This design was run with a modified .lib file in place of the original IHP SG13G2 PDK's. Gate delays, capacitances and power were changed (see the excerpt below), so these are not the results of the original IHP SG13G2. The PDK's .lef, .gds and wire RC files are unchanged.

===== src/rtl/adsr_pkg.sv =====
// Shared types and helpers for the ADSR envelope generator and related modulators.
package adsr_pkg;

  typedef enum logic [2:0] {
    IDLE    = 3'd0,
    ATTACK  = 3'd1,
    DECAY   = 3'd2,
    SUSTAIN = 3'd3,
    RELEASE = 3'd4
  } adsr_stage_e;

  function automatic int unsigned env_max(input int unsigned env_w);
    return (32'd1 << env_w) - 32'd1;
  endfunction

endpackage


===== src/rtl/adsr_envelope_gen_if.sv =====
// Control/status bundle between the control decoder, the envelope generator and the PWM path.
interface adsr_envelope_gen_if import adsr_pkg::*; #(
  parameter int unsigned ENV_W  = 8,
  parameter int unsigned RATE_W = 8
);

  logic              gate;
  logic [RATE_W-1:0] attack_rate;
  logic [RATE_W-1:0] decay_rate;
  logic [RATE_W-1:0] release_rate;
  logic [ENV_W-1:0]  sustain_level;
  logic [ENV_W-1:0]  envelope;
  adsr_stage_e       stage;
  logic              active;
  logic              done;

  modport master (
    output gate, attack_rate, decay_rate, release_rate, sustain_level,
    input  envelope, stage, active, done
  );

  modport slave (
    input  gate, attack_rate, decay_rate, release_rate, sustain_level,
    output envelope, stage, active, done
  );

endinterface


===== src/rtl/adsr_rate_timer.sv =====
// Prescaled step timer: one step pulse every (rate+1)*PRESCALE cycles after a clear.
module adsr_rate_timer #(
  parameter int unsigned RATE_W   = 8,
  parameter int unsigned PRESCALE = 256
) (
  input  logic              clk,
  input  logic              rst,
  input  logic              clear,
  input  logic [RATE_W-1:0] rate,
  output logic              step
);

  localparam int unsigned     PS_W    = (PRESCALE > 1) ? $clog2(PRESCALE) : 1;
  localparam logic [PS_W-1:0] PS_LAST = PS_W'(PRESCALE - 1);

  logic [PS_W-1:0]   presc_q, presc_d;
  logic [RATE_W-1:0] step_cnt_q, step_cnt_d;
  logic              tick;
  logic              step_hit;

  // A rate lowered below the running count steps on the next tick instead of wrapping.
  always_comb begin
    tick     = (presc_q == PS_LAST);
    step_hit = tick && (step_cnt_q >= rate);
  end

  always_comb begin
    presc_d    = presc_q;
    step_cnt_d = step_cnt_q;
    if (clear) begin
      presc_d    = '0;
      step_cnt_d = '0;
    end else begin
      presc_d = tick ? '0 : presc_q + 1'b1;
      if (tick) begin
        step_cnt_d = step_hit ? '0 : step_cnt_q + 1'b1;
      end
    end
  end

  always_ff @(posedge clk or posedge rst) begin
    if (rst) begin
      presc_q    <= '0;
      step_cnt_q <= '0;
    end else begin
      presc_q    <= presc_d;
      step_cnt_q <= step_cnt_d;
    end
  end

  assign step = step_hit;

endmodule


===== src/rtl/adsr_envelope_gen.sv =====
// ADSR envelope generator: gate-edge driven FSM with legato retrigger and saturating datapath.
module adsr_envelope_gen import adsr_pkg::*; #(
  parameter int unsigned ENV_W    = 8,
  parameter int unsigned RATE_W   = 8,
  parameter int unsigned PRESCALE = 256
) (
  input logic               clk,
  input logic               rst,
  adsr_envelope_gen_if.slave bus
);

  localparam logic [ENV_W-1:0] ENV_MAX  = ENV_W'(env_max(ENV_W));
  localparam logic [ENV_W-1:0] ENV_NEAR = ENV_MAX - 1'b1;

  adsr_stage_e       stage_q, stage_d;
  logic [ENV_W-1:0]  env_q, env_d;
  logic [ENV_W-1:0]  env_dec;
  logic              done_q, done_d;
  logic              gate_q;
  logic              rise, fall;
  logic              enter;
  logic              step;
  logic [RATE_W-1:0] rate_sel;

  assign rise    = bus.gate & ~gate_q;
  assign fall    = ~bus.gate & gate_q;
  assign env_dec = env_q - 1'b1;

  always_comb begin
    case (stage_q)
      ATTACK:  rate_sel = bus.attack_rate;
      DECAY:   rate_sel = bus.decay_rate;
      RELEASE: rate_sel = bus.release_rate;
      default: rate_sel = '0;
    endcase
  end

  adsr_rate_timer #(
    .RATE_W  (RATE_W),
    .PRESCALE(PRESCALE)
  ) u_rate_timer (
    .clk  (clk),
    .rst  (rst),
    .clear(enter),
    .rate (rate_sel),
    .step (step)
  );

  always_ff @(posedge clk or posedge rst) begin
    if (rst) begin
      stage_q <= IDLE;
      env_q   <= '0;
      done_q  <= 1'b0;
      gate_q  <= 1'b0;
    end else begin
      stage_q <= stage_d;
      env_q   <= env_d;
      done_q  <= done_d;
      gate_q  <= bus.gate;
    end
  end

  // Gate edges outrank steps; every taken transition (re-entry included) restarts the timer.
  always_comb begin
    stage_d = stage_q;
    env_d   = env_q;
    done_d  = 1'b0;
    enter   = 1'b0;
    case (stage_q)
      IDLE: begin
        if (rise) begin
          stage_d = ATTACK;
          enter   = 1'b1;
        end
      end
      ATTACK: begin
        if (fall) begin
          stage_d = RELEASE;
          enter   = 1'b1;
        end else if (rise) begin
          enter = 1'b1;
        end else if (env_q == ENV_MAX) begin
          stage_d = DECAY;
          enter   = 1'b1;
        end else if (step) begin
          env_d = env_q + 1'b1;
          if (env_q == ENV_NEAR) begin
            stage_d = DECAY;
            enter   = 1'b1;
          end
        end
      end
      DECAY: begin
        if (fall) begin
          stage_d = RELEASE;
          enter   = 1'b1;
        end else if (rise) begin
          stage_d = ATTACK;
          enter   = 1'b1;
        end else if (env_q <= bus.sustain_level) begin
          stage_d = SUSTAIN;
          env_d   = bus.sustain_level;
          enter   = 1'b1;
        end else if (step) begin
          env_d = env_dec;
          if (env_dec <= bus.sustain_level) begin
            stage_d = SUSTAIN;
            env_d   = bus.sustain_level;
            enter   = 1'b1;
          end
        end
      end
      SUSTAIN: begin
        if (fall) begin
          stage_d = RELEASE;
          enter   = 1'b1;
        end else if (rise) begin
          stage_d = ATTACK;
          enter   = 1'b1;
        end else begin
          env_d = bus.sustain_level;
        end
      end
      RELEASE: begin
        if (rise) begin
          stage_d = ATTACK;
          enter   = 1'b1;
        end else if (env_q == '0) begin
          stage_d = IDLE;
          done_d  = 1'b1;
          enter   = 1'b1;
        end else if (step) begin
          env_d = env_dec;
          if (env_dec == '0) begin
            stage_d = IDLE;
            done_d  = 1'b1;
            enter   = 1'b1;
          end
        end
      end
      default: begin
        stage_d = IDLE;
        env_d   = '0;
        enter   = 1'b1;
      end
    endcase
  end

  always_comb begin
    bus.envelope = env_q;
    bus.stage    = stage_q;
    bus.active   = (stage_q != IDLE);
    bus.done     = done_q;
  end

endmodule

===== src/flat_wrapper.sv =====
// flat-port wrapper written by rule: the top's interface ports become plain ports
module adsr_envelope_gen_flat import adsr_pkg::*;
#(
  parameter int unsigned ENV_W    = 8,
  parameter int unsigned RATE_W   = 8,
  parameter int unsigned PRESCALE = 256
)
  (clk, rst, bus_gate, bus_attack_rate, bus_decay_rate, bus_release_rate, bus_sustain_level, bus_envelope, bus_stage, bus_active, bus_done);
  adsr_envelope_gen_if #(.ENV_W(ENV_W), .RATE_W(RATE_W)) bus_i ();
  input logic clk;
  input logic rst;
  input wire logic [$bits(bus_i.gate)-1:0] bus_gate;
  input wire logic [$bits(bus_i.attack_rate)-1:0] bus_attack_rate;
  input wire logic [$bits(bus_i.decay_rate)-1:0] bus_decay_rate;
  input wire logic [$bits(bus_i.release_rate)-1:0] bus_release_rate;
  input wire logic [$bits(bus_i.sustain_level)-1:0] bus_sustain_level;
  output wire logic [$bits(bus_i.envelope)-1:0] bus_envelope;
  output wire logic [$bits(bus_i.stage)-1:0] bus_stage;
  output wire logic [$bits(bus_i.active)-1:0] bus_active;
  output wire logic [$bits(bus_i.done)-1:0] bus_done;
  assign bus_i.gate = bus_gate;
  assign bus_i.attack_rate = bus_attack_rate;
  assign bus_i.decay_rate = bus_decay_rate;
  assign bus_i.release_rate = bus_release_rate;
  assign bus_i.sustain_level = bus_sustain_level;
  assign bus_envelope = bus_i.envelope;
  assign bus_stage = bus_i.stage;
  assign bus_active = bus_i.active;
  assign bus_done = bus_i.done;
  adsr_envelope_gen #(.ENV_W(ENV_W), .RATE_W(RATE_W), .PRESCALE(PRESCALE)) u_core (.clk(clk), .rst(rst), .bus(bus_i));
endmodule

===== config.mk =====
export PLATFORM = ihp-sg13g2
export DESIGN_NAME = adsr_envelope_gen_flat
export DESIGN_NICKNAME = d
export VERILOG_FILES = /design/src/rtl/adsr_pkg.sv /design/src/rtl/adsr_envelope_gen_if.sv /design/src/rtl/adsr_rate_timer.sv /design/src/rtl/adsr_envelope_gen.sv /design/src/flat_wrapper.sv
export SDC_FILE = /design/constraint.sdc
export NUM_CORES = 1
export LEC_CHECK = 0
export BUFFER_PORTS_ARGS = -buffer_cell sg13g2_buf_4
export CORE_MARGIN = 25
export CORE_UTILIZATION = 35
export CTS_BUF_LIST = sg13g2_buf_4 sg13g2_buf_8
export CTS_CLUSTER_SIZE = 6
export DETAILED_ROUTE_END_ITERATION = 7
export LIB_FILES = /design/modified/sg13g2_stdcell_typ_1p20V_25C.lib
export SYNTH_ARGS = -nofsm -noshare
export SYNTH_HDL_FRONTEND = slang
export SYNTH_SLANG_ARGS = --single-unit

===== constraint.sdc =====
create_clock -name clk -period 8.3 [get_ports clk]
set_input_delay 1.66 -clock clk [delete_from_list [all_inputs] [get_ports clk]]
set_output_delay 1.66 -clock clk [all_outputs]
set_load 0.005 [all_outputs]

===== ihp-sg13g2_excerpts/config.mk =====
# Some lines of ihp-sg13g2/config.mk
# The design's config.mk overrides what is set with ?=.
export DONT_USE_CELLS += \
sg13g2_lgcp_1 \
sg13g2_sighold \
sg13g2_slgcp_1 \
sg13g2_dfrbp_2
export CORE_MARGIN ?= 17.5
export PLACE_DENSITY ?= 0.65
export MIN_ROUTING_LAYER    ?= Metal2
export MAX_ROUTING_LAYER    ?= Metal5

===== ihp-sg13g2_excerpts/tech.lef =====
# Some lines of ihp-sg13g2/lef/sg13g2_tech.lef
LAYER Metal2
  TYPE ROUTING ;
  DIRECTION VERTICAL ;
  PITCH 0.48 ;
  WIDTH 0.20 ;
END Metal2
LAYER Metal3
  TYPE ROUTING ;
  DIRECTION HORIZONTAL ;
  PITCH 0.42 ;
  WIDTH 0.20 ;
END Metal3
LAYER Metal4
  TYPE ROUTING ;
  DIRECTION VERTICAL ;
  PITCH 0.48 ;
  WIDTH 0.20 ;
END Metal4
LAYER Metal5
  TYPE ROUTING ;
  DIRECTION HORIZONTAL ;
  PITCH 0.42 ;
  WIDTH 0.20 ;
END Metal5
# Some lines of ihp-sg13g2/lef/sg13g2_stdcell.lef
SITE CoreSite
  CLASS CORE ;
  SIZE 0.48 BY 3.78 ;
END CoreSite

===== ihp-sg13g2_excerpts/setRC.tcl =====
# Some lines of ihp-sg13g2/setRC.tcl
# kohm/um and pF/um, for estimates until the routed wires are extracted.
set_layer_rc -layer Metal2 -resistance 2.53519E-03 -capacitance 1.69121E-04
set_layer_rc -layer Metal3 -resistance 1.54329E-03 -capacitance 1.82832E-04
set_layer_rc -layer Metal4 -resistance 6.31424E-04 -capacitance 1.66454E-04
set_layer_rc -layer Metal5 -resistance 6.84051E-04 -capacitance 8.57431E-05
set_wire_rc -signal -resistance 2.07259E-03 -capacitance 1.73072E-04
set_wire_rc -clock -resistance 2.48603E-03 -capacitance 1.44812E-04

===== ihp-sg13g2_excerpts/modified/cells.lib =====
/* modified .lib (not the original values) */
/* Excerpt of the modified library that the flow read. It holds, for a selection of cell families,
   the type with the most total area after synthesis (run 1). It also covers part of the worst setup
   path after synthesis (run 1). Delay tables are given for some arcs of that path, cut to the rows
   and columns near its slews and loads. Of an arc's conditions, only those that set its delay on
   the path are kept. The other tables are samples, cut to their first index points. Everything else
   is left out. */
/* /design/modified/sg13g2_stdcell_typ_1p20V_25C.lib (modified) */
library (sg13g2_stdcell_typ_1p20V_25C) {
  delay_model : table_lookup;
  capacitive_load_unit (1,pf);
  leakage_power_unit : "1pW";
  time_unit : "1ns";
  voltage_unit : "1V";
  input_threshold_pct_fall : 50;
  input_threshold_pct_rise : 50;
  nom_voltage : 1.2;
  output_threshold_pct_fall : 50;
  output_threshold_pct_rise : 50;
  slew_lower_threshold_pct_fall : 20;
  slew_lower_threshold_pct_rise : 20;
  slew_upper_threshold_pct_fall : 80;
  slew_upper_threshold_pct_rise : 80;
  power_lut_template (POWER_7x7ds1) {
    variable_1 : input_transition_time;
    variable_2 : total_output_net_capacitance;
  }
  lu_table_template (TIMING_DELAY_7x7ds1) {
    variable_1 : input_net_transition;
    variable_2 : total_output_net_capacitance;
  }
  power_lut_template (passive_POWER_7x1ds1) {
    variable_1 : input_transition_time;
  }
  cell (sg13g2_a221oi_1) {
    area : 14.5152;
    cell_leakage_power : 94.7136;
    pin (Y) {
      direction : "output";
      function : "!((A1*A2)+(B1*B2)+C1)";
      timing () {
        related_pin : "B2";
        timing_sense : negative_unate;
        timing_type : combinational;
        when : "(A1 * !A2 * B1 * !C1)";
        cell_rise (TIMING_DELAY_7x7ds1) {
          index_1 ("0.0186, 0.0966, 0.174");
          index_2 ("0.001, 0.0234, 0.039");
          values ( \
            "0.154564, 0.441936, 0.63958", \
            "0.196224, 0.48613, 0.684253", \
            "0.226784, 0.524651, 0.723015" \
          );
        }
        cell_fall (TIMING_DELAY_7x7ds1) {
          index_1 ("0.0966, 0.174, 0.3294");
          index_2 ("0.001, 0.0234, 0.039");
          values ( \
            "0.11521, 0.262253, 0.355704", \
            "0.144612, 0.309205, 0.406162", \
            "0.186299, 0.386976, 0.495012" \
          );
        }
      }
      internal_power () {
        related_pin : "C1";
        rise_power (POWER_7x7ds1) {
          index_1 ("0.0186, 0.0966, 0.174");
          index_2 ("0.001, 0.0234");
          values ( \
            "0.00432524, 0.00468789", \
            "0.00415895, 0.00441052", \
            "0.00431516, 0.00441627" \
          );
        }
      }
    }
    pin (A1) {
      direction : "input";
      capacitance : 0.00269956;
      rise_capacitance : 0.00267654;
      fall_capacitance : 0.00272258;
    }
    pin (A2) {
      direction : "input";
      capacitance : 0.00273225;
      rise_capacitance : 0.00277619;
      fall_capacitance : 0.00268831;
    }
    pin (B1) {
      direction : "input";
      capacitance : 0.00266132;
      rise_capacitance : 0.00265375;
      fall_capacitance : 0.00266889;
    }
    pin (B2) {
      direction : "input";
      capacitance : 0.00274874;
      rise_capacitance : 0.00280758;
      fall_capacitance : 0.00268991;
    }
    pin (C1) {
      direction : "input";
      capacitance : 0.00259887;
      rise_capacitance : 0.00266937;
      fall_capacitance : 0.00252837;
    }
  }
  cell (sg13g2_and2_1) {
    area : 9.072;
    cell_leakage_power : 123.849;
    pin (X) {
      direction : "output";
      function : "(A*B)";
      timing () {
        related_pin : "A";
        timing_sense : positive_unate;
        timing_type : combinational;
        cell_rise (TIMING_DELAY_7x7ds1) {
          index_1 ("0.0186, 0.0966, 0.174");
          index_2 ("0.001, 0.0234");
          values ( \
            "0.0875127, 0.178308", \
            "0.130003, 0.222083", \
            "0.157887, 0.251057" \
          );
        }
      }
    }
    pin (A) {
      direction : "input";
      capacitance : 0.00190692;
      rise_capacitance : 0.00190828;
      fall_capacitance : 0.00190556;
    }
    pin (B) {
      direction : "input";
      capacitance : 0.00190209;
      rise_capacitance : 0.00194212;
      fall_capacitance : 0.00186206;
    }
  }
  cell (sg13g2_buf_1) {
    area : 7.2576;
    cell_leakage_power : 63.9839;
    pin (X) {
      direction : "output";
      function : "A";
    }
    pin (A) {
      direction : "input";
      capacitance : 0.00237656;
      rise_capacitance : 0.00240737;
      fall_capacitance : 0.00234575;
    }
  }
  cell (sg13g2_buf_8) {
    area : 23.5872;
    pin (X) {
      direction : "output";
      function : "A";
      timing () {
        related_pin : "A";
        timing_sense : positive_unate;
        timing_type : combinational;
        cell_rise (TIMING_DELAY_7x7ds1) {
          index_1 ("0.174, 0.3294, 0.6408");
          index_2 ("0.001, 0.1872");
          values ( \
            "0.212897, 0.349661", \
            "0.276919, 0.421717", \
            "0.365191, 0.527189" \
          );
        }
      }
    }
    pin (A) {
      direction : "input";
      capacitance : 0.00899407;
      rise_capacitance : 0.00914429;
      fall_capacitance : 0.00884386;
    }
  }
  cell (sg13g2_dfrbpq_1) {
    area : 48.9888;
    cell_leakage_power : 382.887;
    pin (Q) {
      direction : "output";
      function : "IQ";
      timing () {
        related_pin : "CLK";
        timing_sense : non_unate;
        timing_type : rising_edge;
        cell_rise (TIMING_DELAY_7x7ds1) {
          index_1 ("0.0186, 0.0966, 0.174");
          index_2 ("0.001, 0.0234, 0.039");
          values ( \
            "0.26573, 0.376645, 0.450282", \
            "0.329601, 0.441493, 0.515328", \
            "0.373238, 0.484925, 0.558741" \
          );
        }
      }
    }
    pin (CLK) {
      direction : "input";
      capacitance : 0.00254811;
      rise_capacitance : 0.0027318;
      fall_capacitance : 0.00233379;
      internal_power () {
        rise_power (passive_POWER_7x1ds1) {
          index_1 ("0.0186, 0.0966");
          values ( \
            "0.0174539, 0.0168436" \
          );
        }
      }
    }
    pin (D) {
      direction : "input";
      capacitance : 0.00130605;
      rise_capacitance : 0.00129677;
      fall_capacitance : 0.00131534;
    }
    pin (RESET_B) {
      direction : "input";
      capacitance : 0.00467973;
      rise_capacitance : 0.00468886;
      fall_capacitance : 0.00467211;
    }
    ff (IQ,IQN) {
      clear : "RESET_B'";
      clocked_on : "CLK";
      next_state : "D";
    }
  }
  cell (sg13g2_inv_1) {
    area : 5.4432;
    cell_leakage_power : 52.9227;
    pin (Y) {
      direction : "output";
      function : "!(A)";
      timing () {
        related_pin : "A";
        timing_sense : negative_unate;
        timing_type : combinational;
        cell_rise (TIMING_DELAY_7x7ds1) {
          index_1 ("0.0186, 0.0966");
          index_2 ("0.001, 0.0234");
          values ( \
            "0.0300245, 0.123949", \
            "0.0581568, 0.185973" \
          );
        }
      }
    }
    pin (A) {
      direction : "input";
      capacitance : 0.00232263;
      rise_capacitance : 0.00236455;
      fall_capacitance : 0.00228073;
    }
  }
  cell (sg13g2_mux2_1) {
    area : 18.144;
    cell_leakage_power : 130.56;
    pin (X) {
      direction : "output";
      function : "(!S*A0)+(S*A1)";
      timing () {
        related_pin : "A0";
        timing_sense : positive_unate;
        timing_type : combinational;
        cell_rise (TIMING_DELAY_7x7ds1) {
          index_1 ("0.0186, 0.0966");
          index_2 ("0.001, 0.0234");
          values ( \
            "0.129863, 0.245946", \
            "0.188239, 0.304869" \
          );
        }
      }
    }
    pin (A0) {
      direction : "input";
      capacitance : 0.00261372;
      rise_capacitance : 0.00265363;
      fall_capacitance : 0.0025738;
    }
    pin (A1) {
      direction : "input";
      capacitance : 0.00271153;
      rise_capacitance : 0.00275129;
      fall_capacitance : 0.00267178;
    }
    pin (S) {
      direction : "input";
      capacitance : 0.00474729;
      rise_capacitance : 0.00479079;
      fall_capacitance : 0.00470379;
    }
  }
  cell (sg13g2_nand2_1) {
    area : 7.2576;
    cell_leakage_power : 59.3093;
    pin (Y) {
      direction : "output";
      function : "!(A*B)";
      timing () {
        related_pin : "A";
        timing_sense : negative_unate;
        timing_type : combinational;
        cell_rise (TIMING_DELAY_7x7ds1) {
          index_1 ("0.0186, 0.0966");
          index_2 ("0.001, 0.0234, 0.039");
          values ( \
            "0.0333955, 0.127685, 0.191241", \
            "0.0642472, 0.190384, 0.256208" \
          );
        }
      }
    }
    pin (A) {
      direction : "input";
      capacitance : 0.00256848;
      rise_capacitance : 0.0026056;
      fall_capacitance : 0.00253136;
    }
    pin (B) {
      direction : "input";
      capacitance : 0.00265053;
      rise_capacitance : 0.00275547;
      fall_capacitance : 0.00254558;
    }
  }
  cell (sg13g2_nor2_1) {
    area : 7.2576;
    cell_leakage_power : 72.1434;
    pin (Y) {
      direction : "output";
      function : "!(A+B)";
    }
    pin (A) {
      direction : "input";
      capacitance : 0.00301027;
      rise_capacitance : 0.00298206;
      fall_capacitance : 0.00303849;
    }
    pin (B) {
      direction : "input";
      capacitance : 0.00288987;
      rise_capacitance : 0.00296284;
      fall_capacitance : 0.00281689;
    }
  }
  cell (sg13g2_nor3_1) {
    area : 9.072;
    pin (Y) {
      direction : "output";
      function : "!(A+B+C)";
      timing () {
        related_pin : "A";
        timing_sense : negative_unate;
        timing_type : combinational;
        cell_rise (TIMING_DELAY_7x7ds1) {
          index_1 ("0.0186, 0.0966, 0.174");
          index_2 ("0.001, 0.0234");
          values ( \
            "0.144321, 0.518132", \
            "0.192399, 0.56961", \
            "0.221597, 0.610404" \
          );
        }
      }
    }
    pin (A) {
      direction : "input";
      capacitance : 0.00298087;
      rise_capacitance : 0.00294043;
      fall_capacitance : 0.0030213;
    }
    pin (B) {
      direction : "input";
      capacitance : 0.00299204;
      rise_capacitance : 0.00298252;
      fall_capacitance : 0.00300156;
    }
    pin (C) {
      direction : "input";
      capacitance : 0.00286977;
      rise_capacitance : 0.00294642;
      fall_capacitance : 0.00279313;
    }
  }
  cell (sg13g2_o21ai_1) {
    area : 9.072;
    cell_leakage_power : 98.7792;
    pin (Y) {
      direction : "output";
      function : "!((A1+A2)*B1)";
      timing () {
        related_pin : "B1";
        timing_sense : negative_unate;
        timing_type : combinational;
        when : "(!A1 * A2)";
        cell_fall (TIMING_DELAY_7x7ds1) {
          index_1 ("0.0186, 0.0966");
          index_2 ("0.001, 0.0234");
          values ( \
            "0.0403029, 0.165556", \
            "0.0677407, 0.217675" \
          );
        }
      }
      internal_power () {
        related_pin : "B1";
        rise_power (POWER_7x7ds1) {
          index_1 ("0.0186, 0.0966");
          index_2 ("0.001, 0.0234, 0.039");
          values ( \
            "0.0025029, 0.00326191, 0.00325064", \
            "0.00227624, 0.00291308, 0.00297067" \
          );
        }
      }
    }
    pin (A1) {
      direction : "input";
      capacitance : 0.00273096;
      rise_capacitance : 0.00280599;
      fall_capacitance : 0.00265593;
    }
    pin (A2) {
      direction : "input";
      capacitance : 0.00270589;
      rise_capacitance : 0.00285731;
      fall_capacitance : 0.00255446;
    }
    pin (B1) {
      direction : "input";
      capacitance : 0.0025998;
      rise_capacitance : 0.00267269;
      fall_capacitance : 0.00252691;
    }
  }
  cell (sg13g2_or2_1) {
    area : 9.072;
    cell_leakage_power : 90.767;
    pin (X) {
      direction : "output";
      function : "(A+B)";
      timing () {
        related_pin : "A";
        timing_sense : positive_unate;
        timing_type : combinational;
        cell_rise (TIMING_DELAY_7x7ds1) {
          index_1 ("0.0966, 0.174, 0.3294, 0.6408");
          index_2 ("0.001, 0.0234");
          values ( \
            "0.143102, 0.244843", \
            "0.17977, 0.282842", \
            "0.232848, 0.33882", \
            "0.304068, 0.421702" \
          );
        }
      }
    }
    pin (A) {
      direction : "input";
      capacitance : 0.00182687;
      rise_capacitance : 0.00181988;
      fall_capacitance : 0.00183386;
    }
    pin (B) {
      direction : "input";
      capacitance : 0.00169987;
      rise_capacitance : 0.00173823;
      fall_capacitance : 0.0016615;
    }
  }
  cell (sg13g2_xnor2_1) {
    area : 14.5152;
    cell_leakage_power : 153.866;
    pin (Y) {
      direction : "output";
      function : "!(A^B)";
      timing () {
        related_pin : "A";
        timing_sense : non_unate;
        timing_type : combinational;
        cell_rise (TIMING_DELAY_7x7ds1) {
          index_1 ("0.0186, 0.0966");
          index_2 ("0.001, 0.0234, 0.039");
          values ( \
            "0.100089, 0.343004, 0.508478", \
            "0.150766, 0.402193, 0.568337" \
          );
        }
      }
    }
    pin (A) {
      direction : "input";
      capacitance : 0.00556557;
      rise_capacitance : 0.00559843;
      fall_capacitance : 0.00553271;
    }
    pin (B) {
      direction : "input";
      capacitance : 0.00503743;
      rise_capacitance : 0.00505851;
      fall_capacitance : 0.00501634;
    }
  }
}

Results with the modified .lib:
# [The excerpt's cells in the synthesized netlist (run 1)]
[synth_cell_usage] lib_cell="dfrbpq_1" count=29 total_area_um2=1420.7
[synth_cell_usage] lib_cell="o21ai_1" count=35 total_area_um2=317.5
[synth_cell_usage] lib_cell="a221oi_1" count=20 total_area_um2=290.3
[synth_cell_usage] lib_cell="nor2_1" count=29 total_area_um2=210.5
[synth_cell_usage] lib_cell="nand2_1" count=28 total_area_um2=203.2
[synth_cell_usage] lib_cell="and2_1" count=19 total_area_um2=172.4
[synth_cell_usage] lib_cell="nor3_1" count=17 total_area_um2=154.2
[synth_cell_usage] lib_cell="buf_1" count=20 total_area_um2=145.2
[synth_cell_usage] lib_cell="xnor2_1" count=10 total_area_um2=145.2
[synth_cell_usage] lib_cell="inv_1" count=22 total_area_um2=119.8
[synth_cell_usage] lib_cell="buf_8" count=5 total_area_um2=117.9
[synth_cell_usage] lib_cell="mux2_1" count=6 total_area_um2=108.9
[synth_cell_usage] lib_cell="or2_1" count=12 total_area_um2=108.9
[synth_cell_usage] lib_cell="other types (23)" count=185 total_area_um2=2009.7
[synth_cell_usage] lib_cell="total" count=437 total_area_um2=5524.2

# [Cell delays on the worst setup path before layout (run 1)]
# Ideal clock, no wire load.
[synth_path_start] path_type="input to register" input_arrival_ns=1.6600
[synth_arcs] lib_cell="buf_1" pins="A to X" edges="fall to fall" in_slew_ns=0.0000 load_cap_pF=0.0239 arc_delay_ns=0.1816
[synth_arcs] lib_cell="a221oi_1" pins="A2 to Y" edges="fall to rise" in_slew_ns=0.1462 load_cap_pF=0.0028 arc_delay_ns=0.2570
[synth_arcs] lib_cell="a221oi_1" pins="B2 to Y" edges="rise to fall" in_slew_ns=0.1575 load_cap_pF=0.0068 arc_delay_ns=0.1797
[synth_arcs] lib_cell="or2_1" pins="A to X" edges="fall to fall" in_slew_ns=0.1798 load_cap_pF=0.0075 arc_delay_ns=0.2498
[synth_arcs] lib_cell="nor3_1" pins="A to Y" edges="fall to rise" in_slew_ns=0.0668 load_cap_pF=0.0073 arc_delay_ns=0.2804
[synth_arcs] lib_cell="or2_1" pins="A to X" edges="rise to rise" in_slew_ns=0.2606 load_cap_pF=0.0027 arc_delay_ns=0.2172
[synth_arcs] lib_cell="o21ai_1" pins="B1 to Y" edges="rise to fall" in_slew_ns=0.0470 load_cap_pF=0.0027 arc_delay_ns=0.0604
[synth_arcs] lib_cell="a221oi_1" pins="B2 to Y" edges="fall to rise" in_slew_ns=0.0567 load_cap_pF=0.0091 arc_delay_ns=0.2799
[synth_arcs] lib_cell="buf_8" pins="A to X" edges="rise to rise" in_slew_ns=0.2639 load_cap_pF=0.0318 arc_delay_ns=0.2734
[synth_arcs] lib_cell="buf_16" pins="A to X" edges="rise to rise" in_slew_ns=0.0724 load_cap_pF=0.0199 arc_delay_ns=0.1543
[synth_arcs] lib_cell="nor2b_2" pins="B_N to Y" edges="rise to rise" in_slew_ns=0.0388 load_cap_pF=0.0013 arc_delay_ns=0.1678
[synth_capture] arrival_time_ns=3.9613 required_ns=8.0720 path_slack_ns=4.1107

Results with the modified .lib:
==> results.cfg, run 1 <==
[finish]
final_util = 0.4073
diodes = 0
final.fill_count = 976
area_delta_synth_final_pct = 11.30
final_nets = 525
drive_above_1_share = 0.1385

[timing]
final-max-slew-violation-count = 0
period_needed_ns = 4.752
rsz0062_at_grt = false
fin_crit_sh = 0.5725
setup_violations = 0
worstMarginPinSlew_ns = 0.7217
fmax_mhz = 210.5
finalSetupTns_ns = 0
hold_viol = 0
drv_fanout = 0
finClkSkew_ns = 0.01228
relSlewSlack = 0.7122

[power]
power_leakage_nw = 339.0
peakVddDrop_mv = 2.979
cellPowerDensity_mw_per_mm2 = 140.5

[cts]
cts.hold.buffers_added = 0
cts_setup_buffers = 0
cts_root_buffer = buf_4
clkTransAtPathRegs_ns = 0.08
cts.htree.levels = 3
clkLatencyLatePin_ns = 0.45
cts_buffer_depth = 2
post_cts_resized = 0
cts_tree = done
cts_made_buffers = 9
clkSinkCount = 29

[yosys]
ys_seq_elements = 29
postSynthCellCount = 437
synth_top_cell_by_area = dfrbpq_1
ys_seq_area_frac = 0.2572
synth.avg_cell_area_um2 = 12.64
netlist_top_cells_area = dfrbpq_1 26%, o21ai_1 5.7%, a221oi_1 5.3%
ys_types = 36
yosys_warnings = 1
synth_ff_type = dfrbpq_1
synth.most_common_cell = o21ai_1
netlist.area_leader.share = 0.2572
synthesis.nets = 472
syn_area_mm2 = 0.005525
synth_common_cells = 35 x o21ai_1, 31 x a21oi_1, 29 x dfrbpq_1, 29 x nor2_1, 28 x nand2_1

[floorplan]
nWellTaps = 0
start_util = 0.3660
num_io_pins = 48
die_h_um = 175.6
core.rowCount = 32
die-area_mm2 = 0.03085
fp.dieW_um = 175.6
core-area_mm2 = 0.01510

[run]
maxCapViolCount = 0

[critical_path]
worst_setup_path_start_kind = flip-flop
reg2reg_to = u_core.u_rate_timer.presc_q[0]$_DFF_PP0_
crit_path_end_kind = flip-flop
max_stage_delay_ns = 0.40
worstSetupPathType = flip-flop to flip-flop
worstPathMaxFanout = 8
crit_arrival_ns = 4.98
reg2reg_depth = 15
crit_top_cell = buf_1
cp_num_cells = 15
cp_slowest_cell = buf_1
crit_buf_inv = 6
critPathTopFamily = buffers and inverters
cp.required_ns = 8.53
r2r-start = u_core.bus.stage[2]$_DFFE_PP0P_
crit_chain = buf_1 > buf_1 > buf_1 > nand3b_1 > a21oi_1 > nor3_1 > or4_1 > and4_1 > a221oi_1 > buf_1 > nor2_2 > a221oi_1 > buf_1 > buf_1 > nor2b_2
regToRegSetupSlack_ns = 3.55

[global_route]
grtUsagemetal3 = 0.09281
grt_use_total = 0.05642
grt_pass1_wl_mm = 20.66
grt_util_metal4 = 0
grt_max_degree = 9
use_metal2 = 0.1376
antenna_found_initial = 0
grt_pass1_vias = 3269
overflow = 0
busiest_layer = Metal2

[place]
finalWeightedCongestion = 0.5523
hpwl_mm = 10.42
numPortBuffers = 47

[detailed_routing]
wl_per_cell_um = 26.38
first_pass_iters = 4
drc = 0
drt-total-wl_mm = 12.95
drt_iter0_drc = 186
ant_nets = 0
viasPerCell = 6.697
num_vias = 3288

[hold_path]
hold_depth = 1
hold_end = u_core.bus.envelope[3]$_DFFE_PP0P_
hold_start = u_core.bus.envelope[3]$_DFFE_PP0P_
hold_class = flip-flop to flip-flop

[run_status]
status = finished, final reports clean
==> logic make-up (layout without fill, tap and decap cells) <==
logic type | after synthesis | count (layout) | synth area share
and+or+nand+nor | 200 | 200 | 0.3360
AOI/OAI and AO/OA | 125 | 125 | 0.2456
buffers and inverters | 64 | 118 | 0.1074
DFF | 29 | 29 | 0.2572
xor gates and xnor gates | 13 | 13 | 0.03416
muxes | 6 | 6 | 0.01971
==> layer usage <==
metal	vias up	wire [um]
Metal1	1664	-
Metal2	1550	6459
Metal3	72	6186
Metal4	2	278
Metal5	-	30
==> where the power goes <==
part	total [mW]	switching (mW)	internal, mW
combinational	0.400	0.194	0.206
sequential	0.378	0.0217	0.356
clock	0.0864	0.0347	0.0514
total	0.864	0.250	0.613
==> cells in the final DEF, fill, tap and decap left out, types with 3 or more instances in the layout <==
cell type  count
xor2_1         3
a21o_1        20
and3_1         7
nor2_1        29
nand3_1       20
o21ai_1       35
xnor2_1       10
nor4_1         3
nand2b_1      11
or2_1         12
nand2_1       28
nor2_2         5
a22oi_1       17
inv_1         25
a221oi_1      20
buf_1         36
and4_1         3
a21oi_1       31
and2_1        19
nor3_1        17
buf_4         56
or3_1          6
nand4_1        5
nor2b_1       20
mux2_1         6
dfrbpq_1      29
nand3b_1       9
==> sequential cells by signal, summed over array words and instances (netlist names) <==
| signal | flops |
|---|---|
| u_core.u_rate_timer.presc_q | 8 |
| u_core.gate_q | 1 |
| u_core.bus.done | 1 |
| u_core.bus.stage | 3 |
| u_core.u_rate_timer.step_cnt_q | 8 |
| u_core.bus.envelope | 8 |
==> cell type report <==
type	count	area [um2]	area share
Clock buffer	9	130.6	0.02125
Inverter	23	127.0	0.02066
Sequential cell	29	1421	0.2310
Timing Repair Buffer	83	943.5	0.1534
Multi-Input combinational cell	344	3511	0.5710
Clock inverter	3	16.33	0.002656
==> worst max-delay path by stage <==
stage          slack (ns)                                  endpoint                             from
2_1_floorplan        4.11  u_core.u_rate_timer.presc_q[0]$_DFF_PP0_             bus_sustain_level[3]
3_3_place_gp         3.27  u_core.u_rate_timer.presc_q[0]$_DFF_PP0_              bus_release_rate[2]
3_5_place_dp         3.22  u_core.u_rate_timer.presc_q[0]$_DFF_PP0_              bus_release_rate[2]
4_1_cts              3.58  u_core.u_rate_timer.presc_q[0]$_DFF_PP0_  u_core.bus.stage[2]$_DFFE_PP0P_
5_1_grt              3.15  u_core.u_rate_timer.presc_q[0]$_DFF_PP0_  u_core.bus.stage[2]$_DFFE_PP0P_
6_report             3.55  u_core.u_rate_timer.presc_q[0]$_DFF_PP0_  u_core.bus.stage[2]$_DFFE_PP0P_
==> metrics by stage <==
step / std cells / setup slack [ns] / hold WS, ns / total power [mW] / cell area [um2]
after CTS: 491 / 3.584 / 0.5950 / 0.8633 / 6149
after floorplan: 437 / 4.111 / 0.4984 / 0.6933 / 5525
after global routing: 491 / 3.148 / 0.6245 / 0.9156 / 6149
final: 491 / 3.548 / 0.5941 / 0.8640 / 6149
after global placement: 479 / 3.272 / 0.5310 / 0.7781 / 6002
after detailed placement: 479 / 3.219 / 0.5460 / 0.7799 / 6002
Note: power is estimated with default switching activity, not from simulation.
==> run 2, diff against run 1 <==
--- a/config.mk
+++ b/config.mk
@@ -5,6 +5,7 @@
 export SDC_FILE = /design/constraint.sdc
 export NUM_CORES = 1
 export LEC_CHECK = 0
+export ABC_AREA = 1
 export BUFFER_PORTS_ARGS = -buffer_cell sg13g2_buf_4
 export CORE_MARGIN = 25
 export CORE_UTILIZATION = 35
==> constraint.sdc (replaced) <==
create_clock -name clk -period 3.8 [get_ports clk]
set_input_delay 0.76 -clock clk [delete_from_list [all_inputs] [get_ports clk]]
set_output_delay 0.76 -clock clk [all_outputs]
set_load 0.005 [all_outputs]
Results with the modified .lib:
==> run 2 against run 1 <==
Against the previous run:
- count of clock-buffer cells in the layout unchanged
- final area down 9.8%
- clock skew down 0.0056 ns
- largest cell class unchanged
==> results.cfg, run 2 <==
[run]
maxCapViolCount = 0

[detailed_routing]
wl_metal3_mm = 4.761
wl_per_cell_um = 22.18
first_pass_iters = 4
viasPerCell = 5.855
wirelength_metal2_mm = 5.633
num_vias = 2822
ant_nets = 0
drt-total-wl_mm = 10.69
metal4_length_um = 290
drc = 0
drt_iter0_drc = 209

[yosys]
synth.avg_cell_area_um2 = 11.43
synth.most_common_cell = nand2_1
syn_area_mm2 = 0.004538
synth_top_cell_by_area = dfrbpq_1
netlist_top_cells_area = dfrbpq_1 31%, nand2_1 15%, nand3_1 9.2%
synthesis.nets = 432
ys_seq_elements = 29
netlist.area_leader.share = 0.3131
ys_types = 29
synth_common_cells = 92 x nand2_1, 66 x inv_1, 46 x nand3_1
synth_ff_type = dfrbpq_1
postSynthCellCount = 397
yosys_warnings = 1
ys_seq_area_frac = 0.3131

[cts]
cts_made_buffers = 9
cts_root_buffer = buf_4
clkSinkCount = 29
cts_buffer_depth = 2
clkTransAtPathRegs_ns = 0.07
cts.htree.levels = 3
clkLatencyLatePin_ns = 0.45
cts_tree = done

[timing]
period_needed_ns = 3.518
drv_fanout = 0
finClkSkew_ns = 0.006680
finalSetupTns_ns = 0
fmax_mhz = 284.3
final-max-slew-violation-count = 0
fin_crit_sh = 0.9257
setup_violations = 0
holdWs_ns = 0.4802
worstMarginPinSlew_ns = 0.4033
rsz0062_at_grt = false
relSlewSlack = 0.8392
hold_viol = 0

[finish]
drive_above_1_share = 0.2158
layout_commonest_cell = nand2_1
final_nets = 516
final_util = 0.4468
final.fill_count = 828
diodes = 0
mostFrequentLayoutCells = 92 x nand2_1, 69 x inv_1, 56 x buf_4
area_delta_synth_final_pct = 22.27
final_cell_count_no_fill = 482

[place]
place_inst = 452
hpwl_mm = 8.494
finalWeightedCongestion = 0.5067
numPortBuffers = 47

[critical_path]
worstSetupPathType = flip-flop to output pin
crit_path_end_kind = output pin
worst_setup_path_start_kind = flip-flop
cp.required_ns = 3.04
worstPathMaxFanout = 6
crit_arrival_ns = 2.76

[power]
power_leakage_nw = 262.4
cellPowerDensity_mw_per_mm2 = 344.4
peakVddDrop_mv = 4.250
power_mw = 1.911
power_switching_mw = 0.5574
p_int_mw = 1.354
p_clk_frac = 0.097
p_comb_frac = 0.460
sequentialPowerShare = 0.443
swShare = 0.2916

[floorplan]
num_io_pins = 48
die_h_um = 163.9
die-area_mm2 = 0.02685
start_util = 0.3654
core.rowCount = 29
nWellTaps = 0
fp.dieW_um = 163.9
core-area_mm2 = 0.01242

[global_route]
grt_max_degree = 9
antenna_found_initial = 0
grt_pass1_wl_mm = 16.71
grt_use_total = 0.05506
overflow = 0
grt_pass1_vias = 2728

[hold_path]
hold_class = input pin to flip-flop

[run_status]
status = finished, final reports clean
[run 2: cell types whose count changed in the layout (fill, tap and decap cells not counted), moves of 12 or more]
cell      change
nand2_2      +18
a21o_1       -20
nor2b_1      -20
and2_1       -15
or2_1        -12
nand3_1      +26
nand2_1      +64
a21oi_1      -14
a221oi_1     -19
nor3_1       -15
inv_1        +44
nor2_1       -22
[run 2: cell families (layout without fill, tap and decap cells)]
logic type | Yosys count | count (layout) | synth area share
flip-flops | 29 | 29 | 0.3131
AND/OR/NAND/NOR | 204 | 204 | 0.3879
buffers and inverters | 83 | 168 | 0.1224
XOR/XNOR | 5 | 5 | 0.01599
AO/OA/AOI/OAI | 76 | 76 | 0.1607
[run 2: cell type report]
class,count,area (um2),area share
clock buffers,9,130.6,0.02354
multi-input cells,285,2562,0.4617
clock inverters,3,16.33,0.002943
flip-flops and latches,29,1430,0.2577
inverters,76,453.6,0.08175
repair buffers,80,956.2,0.1723
[run 2: final timing paths]
path / start / endpoint / slack [ns] / depth (start not counted)
worst min register to register: u_core.u_rate_timer.step_cnt_q[6]$_DFFE_PP0P_ / u_core.u_rate_timer.step_cnt_q[6]$_DFFE_PP0P_ / 0.50 / 2
worst max-delay path: u_core.bus.stage[1]$_DFFE_PP0P_ / bus_active / 0.28 / 12
max in group asynchronous: rst / u_core.u_rate_timer.presc_q[3]$_DFF_PP0_ / 2.21 / 3
min in group asynchronous: rst / u_core.u_rate_timer.step_cnt_q[6]$_DFFE_PP0P_ / 1.00 / 2
worst min-delay path: bus_gate / u_core.gate_q$_DFF_PP0_ / 0.48 / 1
worst max register to register: u_core.bus.envelope[1]$_DFFE_PP0P_ / u_core.u_rate_timer.step_cnt_q[4]$_DFFE_PP0P_ / 0.36 / 17
[run 2: metal layers]
layer   vias to the layer above  part of all wire  track usage
Metal1                     1485                 -            -
Metal4                        3             0.027            0
Metal3                       66              0.45      0.09036
Metal5                        -           0.00037            0
Metal2                     1268              0.53       0.1346
[run 2: power by group through the flow]
stage | sequential [mW] | combinational [mW] | clock [mW]
finish | 0.847 | 0.878 | 0.186
global route | 0.855 | 0.965 | 0.203
CTS | 0.842 | 0.826 | 0.190
detailed placement | 0.855 | 0.822 | 0
global placement | 0.857 | 0.819 | 0
floorplan | 0.839 | 0.605 | 0
[run 2: stage by stage]
step | setup WS (ns) | area [um2]
3_5_place_dp | 0.08482 | 5245
5_1_grt | 0.008736 | 5548
4_1_cts | 0.04033 | 5392
2_1_floorplan | 0.9316 | 4538
6_report | 0.2823 | 5548
3_3_place_gp | 0.1218 | 5245
[run 2: timing repair]
item                                    4_1_cts  5_1_grt
setup buffers                                 0       18
endpoints found under the setup margin        0       21
gates resized for setup                       0        5
hold buffers                                  0        0
[run 2: worst max-delay path: stages, from the launching register on]
cell      delay, ns
dfrbpq_2       0.41
nor2_2         0.29
buf_1          0.22
buf_1          0.13
buf_1          0.13
buf_1          0.15
buf_1          0.16
buf_1          0.14
buf_1          0.13
buf_1          0.13
buf_1          0.14
nand2_1        0.10
buf_4          0.18
==> run 3, diff against run 2 <==
--- a/config.mk
+++ b/config.mk
@@ -15,4 +15,5 @@
 export LIB_FILES = /design/modified/sg13g2_stdcell_typ_1p20V_25C.lib
 export SYNTH_ARGS = -nofsm -noshare
 export SYNTH_HDL_FRONTEND = slang
+export SYNTH_HIERARCHICAL = 1
 export SYNTH_SLANG_ARGS = --single-unit
Results with the modified .lib:
==> run 3 against run 2 <==
Against the previous run:
- the flow now finishes with violations (setup timing)
- critical endpoint is now u_core/u_rate_timer/step_cnt_q[7]$_DFFE_PP0P_
- hold slack lost 0.013 ns
- final area grew 9.4%
- maximum frequency shrank 9.4%
- sequential share of layout area shrank 2.3 points
- cell count grew 16%
- wire length grew 8.2%
- register-to-register slack lost 0.44 ns
- die area grew 5.6%
- non-clock buffer count grew 10
- synthesized cell count grew 16%
==> results.cfg, run 3 <==
[run_status]
status = finished with violations
violations = setup timing

[detailed_routing]
drt_iter0_drc = 117
wl_per_cell_um = 20.70
first_pass_iters = 4
drt-total-wl_mm = 11.57
viasPerCell = 5.494
wl_metal3_mm = 5.451
num_vias = 3071
ant_nets = 0
drc = 0
metal4_length_um = 301
wirelength_metal2_mm = 5.817

[yosys]
synthMuxAreaShare = 0
syn_area_mm2 = 0.004904
synth.avg_cell_area_um2 = 10.62
ys_types = 27
netlist.area_leader.share = 0.2897
synthXorXnorAreaFrac = 0.01480
synth_top_cell_by_area = dfrbpq_1
synth_common_cells = 156 x nand2_1, 78 x inv_1, 46 x nand3_1
synth_comb_area_leader = simple AND/OR/NAND/NOR gates
synth_compound_area_frac = 0.1161
yosys_warnings = 5
synth_ff_type = dfrbpq_1
ys_seq_elements = 29
postSynthCellCount = 462
yosys.area_share.simple = 0.4514
synth.most_common_cell = nand2_1
synthesis.nets = 497
ys_seq_area_frac = 0.2897
netlist_top_cells_area = dfrbpq_1 29%, nand2_1 23%, inv_1 8.7%

[global_route]
grt_pass1_vias = 3080
grt_use_total = 0.05717
busiest_layer = Metal2
overflow = 0
grtUsagemetal3 = 0.09384
use_metal2 = 0.1391
antenna_found_initial = 0
grt_max_degree = 9
grt_util_metal4 = 0.0006317
grt_pass1_wl_mm = 18.79

[cts]
cts_root_buffer = buf_4
cts.htree.levels = 3
cts_made_buffers = 9
cts_buffer_depth = 2
clkSinkCount = 29
clkLatencyLatePin_ns = 0.47
cts.hold.buffers_added = 0
clkTransAtPathRegs_ns = 0.09
cts_tree = done

[timing]
hold_viol = 0
finalSetupTns_ns = -0.4084
setup_violations = 8
fin_ws_ns = -0.08162
period_needed_ns = 3.882
finClkSkew_ns = 0.02019
rsz0062_at_grt = true
holdWs_ns = 0.4669
fmax_mhz = 257.6
worstMarginPinSlew_ns = 0.5528
relSlewSlack = 0.7795
final-max-slew-violation-count = 0
fin_crit_sh = 1.021
drv_fanout = 0

[floorplan]
start_util = 0.3678
num_io_pins = 48
fp.dieW_um = 168.4
core-area_mm2 = 0.01334
die_h_um = 168.4
nWellTaps = 0
core.rowCount = 30
die-area_mm2 = 0.02835

[critical_path]
reg2reg_depth = 28
critPathTopFamily = simple AND/OR/NAND/NOR gates
reg2reg_to = u_core/u_rate_timer/step_cnt_q[7]$_DFFE_PP0P_
worst_setup_path_start_kind = flip-flop
regToRegSetupSlack_ns = -0.08
worstPathMaxFanout = 8
worstSetupPathType = flip-flop to flip-flop
r2r-start = u_core/bus.stage[0]$_DFFE_PP0P_
cp_slowest_cell = dfrbpq_2
crit_top_cell = nand2_1
crit_path_end_kind = flip-flop
max_stage_delay_ns = 0.42
crit_buf_inv = 5
cp.required_ns = 4.05
crit_arrival_ns = 4.13

[power]
cellPowerDensity_mw_per_mm2 = 352.6
peakVddDrop_mv = 11.70
p_clk_frac = 0.094
p_int_mw = 1.490
sequentialPowerShare = 0.411
p_comb_frac = 0.494
power_switching_mw = 0.6504
power_leakage_nw = 275.6
swShare = 0.3038

[place]
numPortBuffers = 47
finalWeightedCongestion = 0.5323
dpl-instance-area_mm2 = 0.005782
hpwl_mm = 9.244
dp_worst_setup_slack_ns = -0.07658

[run]
maxCapViolCount = 0

[hold_path]
hold_depth = 1
hold_class = input pin to flip-flop
hold_start = bus_gate
hold_end = u_core/gate_q$_DFF_PP0_

[finish]
diodes = 0
mostFrequentLayoutCells = 147 x nand2_1, 77 x inv_1, 56 x buf_4
area_delta_synth_final_pct = 23.79
final_nets = 589
post-route-cell-area_mm2 = 0.006071
drive_above_1_share = 0.2075
final.fill_count = 894
layout_commonest_cell = nand2_1
final_util = 0.4552
## run 3: worst max path at each step
| stage | start | end | slack (ns) | cells after the start |
|---|---|---|---|---|
| after global routing | u_core/bus.stage[2]$_DFFE_PP0P_ | u_core/u_rate_timer/step_cnt_q[6]$_DFFE_PP0P_ | -0.45 | 25 |
| after detailed placement | bus_decay_rate[4] | u_core/u_rate_timer/step_cnt_q[1]$_DFFE_PP0P_ | -0.08 | 25 |
| final | u_core/bus.stage[0]$_DFFE_PP0P_ | u_core/u_rate_timer/step_cnt_q[7]$_DFFE_PP0P_ | -0.08 | 28 |
| after floorplan | u_core/bus.stage[2]$_DFFE_PP0P_ | u_core/u_rate_timer/step_cnt_q[7]$_DFFE_PP0P_ | 0.003 | 28 |
| after CTS | u_core/bus.stage[2]$_DFFE_PP0P_ | u_core/u_rate_timer/step_cnt_q[7]$_DFFE_PP0P_ | -0.02 | 27 |
| after global placement | bus_attack_rate[2] | u_core/u_rate_timer/step_cnt_q[3]$_DFFE_PP0P_ | 0.007 | 26 |
## run 3: cell type report
class	count	area [um2]	area share
inverters	87	515.3	0.08488
clock buffers	9	130.6	0.02152
flip-flops and latches	29	1426	0.2349
clock inverters	7	38.10	0.006276
multi-input cells	337	2912	0.4797
repair buffers	90	1049	0.1727
## run 3: layer usage
layer | up-vias | share of wire
Metal1 | 1662 | -
Metal2 | 1345 | 0.50
Metal3 | 64 | 0.47
Metal4 | 0 | 0.026
Metal5 | - | 0
## run 3: power groups by stage
stage / clock network (mW) / registers, mW / logic, mW
after floorplan: 0 / 0.877 / 0.719
after global placement: 0 / 0.893 / 1.01
after detailed placement: 0 / 0.895 / 1.01
after CTS: 0.210 / 0.881 / 1.04
after global routing: 0.225 / 0.889 / 1.18
final: 0.202 / 0.880 / 1.06
## run 3: cell families after synthesis
logic type | count (synthesis)
and+or+nand+nor | 274
buffers and inverters | 96
AOI/OAI and AO/OA | 58
DFF | 29
xor gates and xnor gates | 5
## run 3: worst register-to-register path: cells and delay by family, from the launching register on
kind	cells	stage delay, ns
and+or+nand+nor	20	2.08
buffers and inverters	5	0.68
AOI/OAI and AO/OA	3	0.49
DFF	1	0.42
## run 3: timing repair
item / CTS / global route
resized for setup: 9 / 10
pin swaps: 13 / 8
endpoints found under the setup margin: 8 / 18
setup buffers: 7 / 3
## run 3: stage by stage
stage	power (mW)	cells
final	2.141	559
after global routing	2.295	559
after CTS	2.132	558
after detailed placement	1.909	535
after global placement	1.903	535
after floorplan	1.596	462
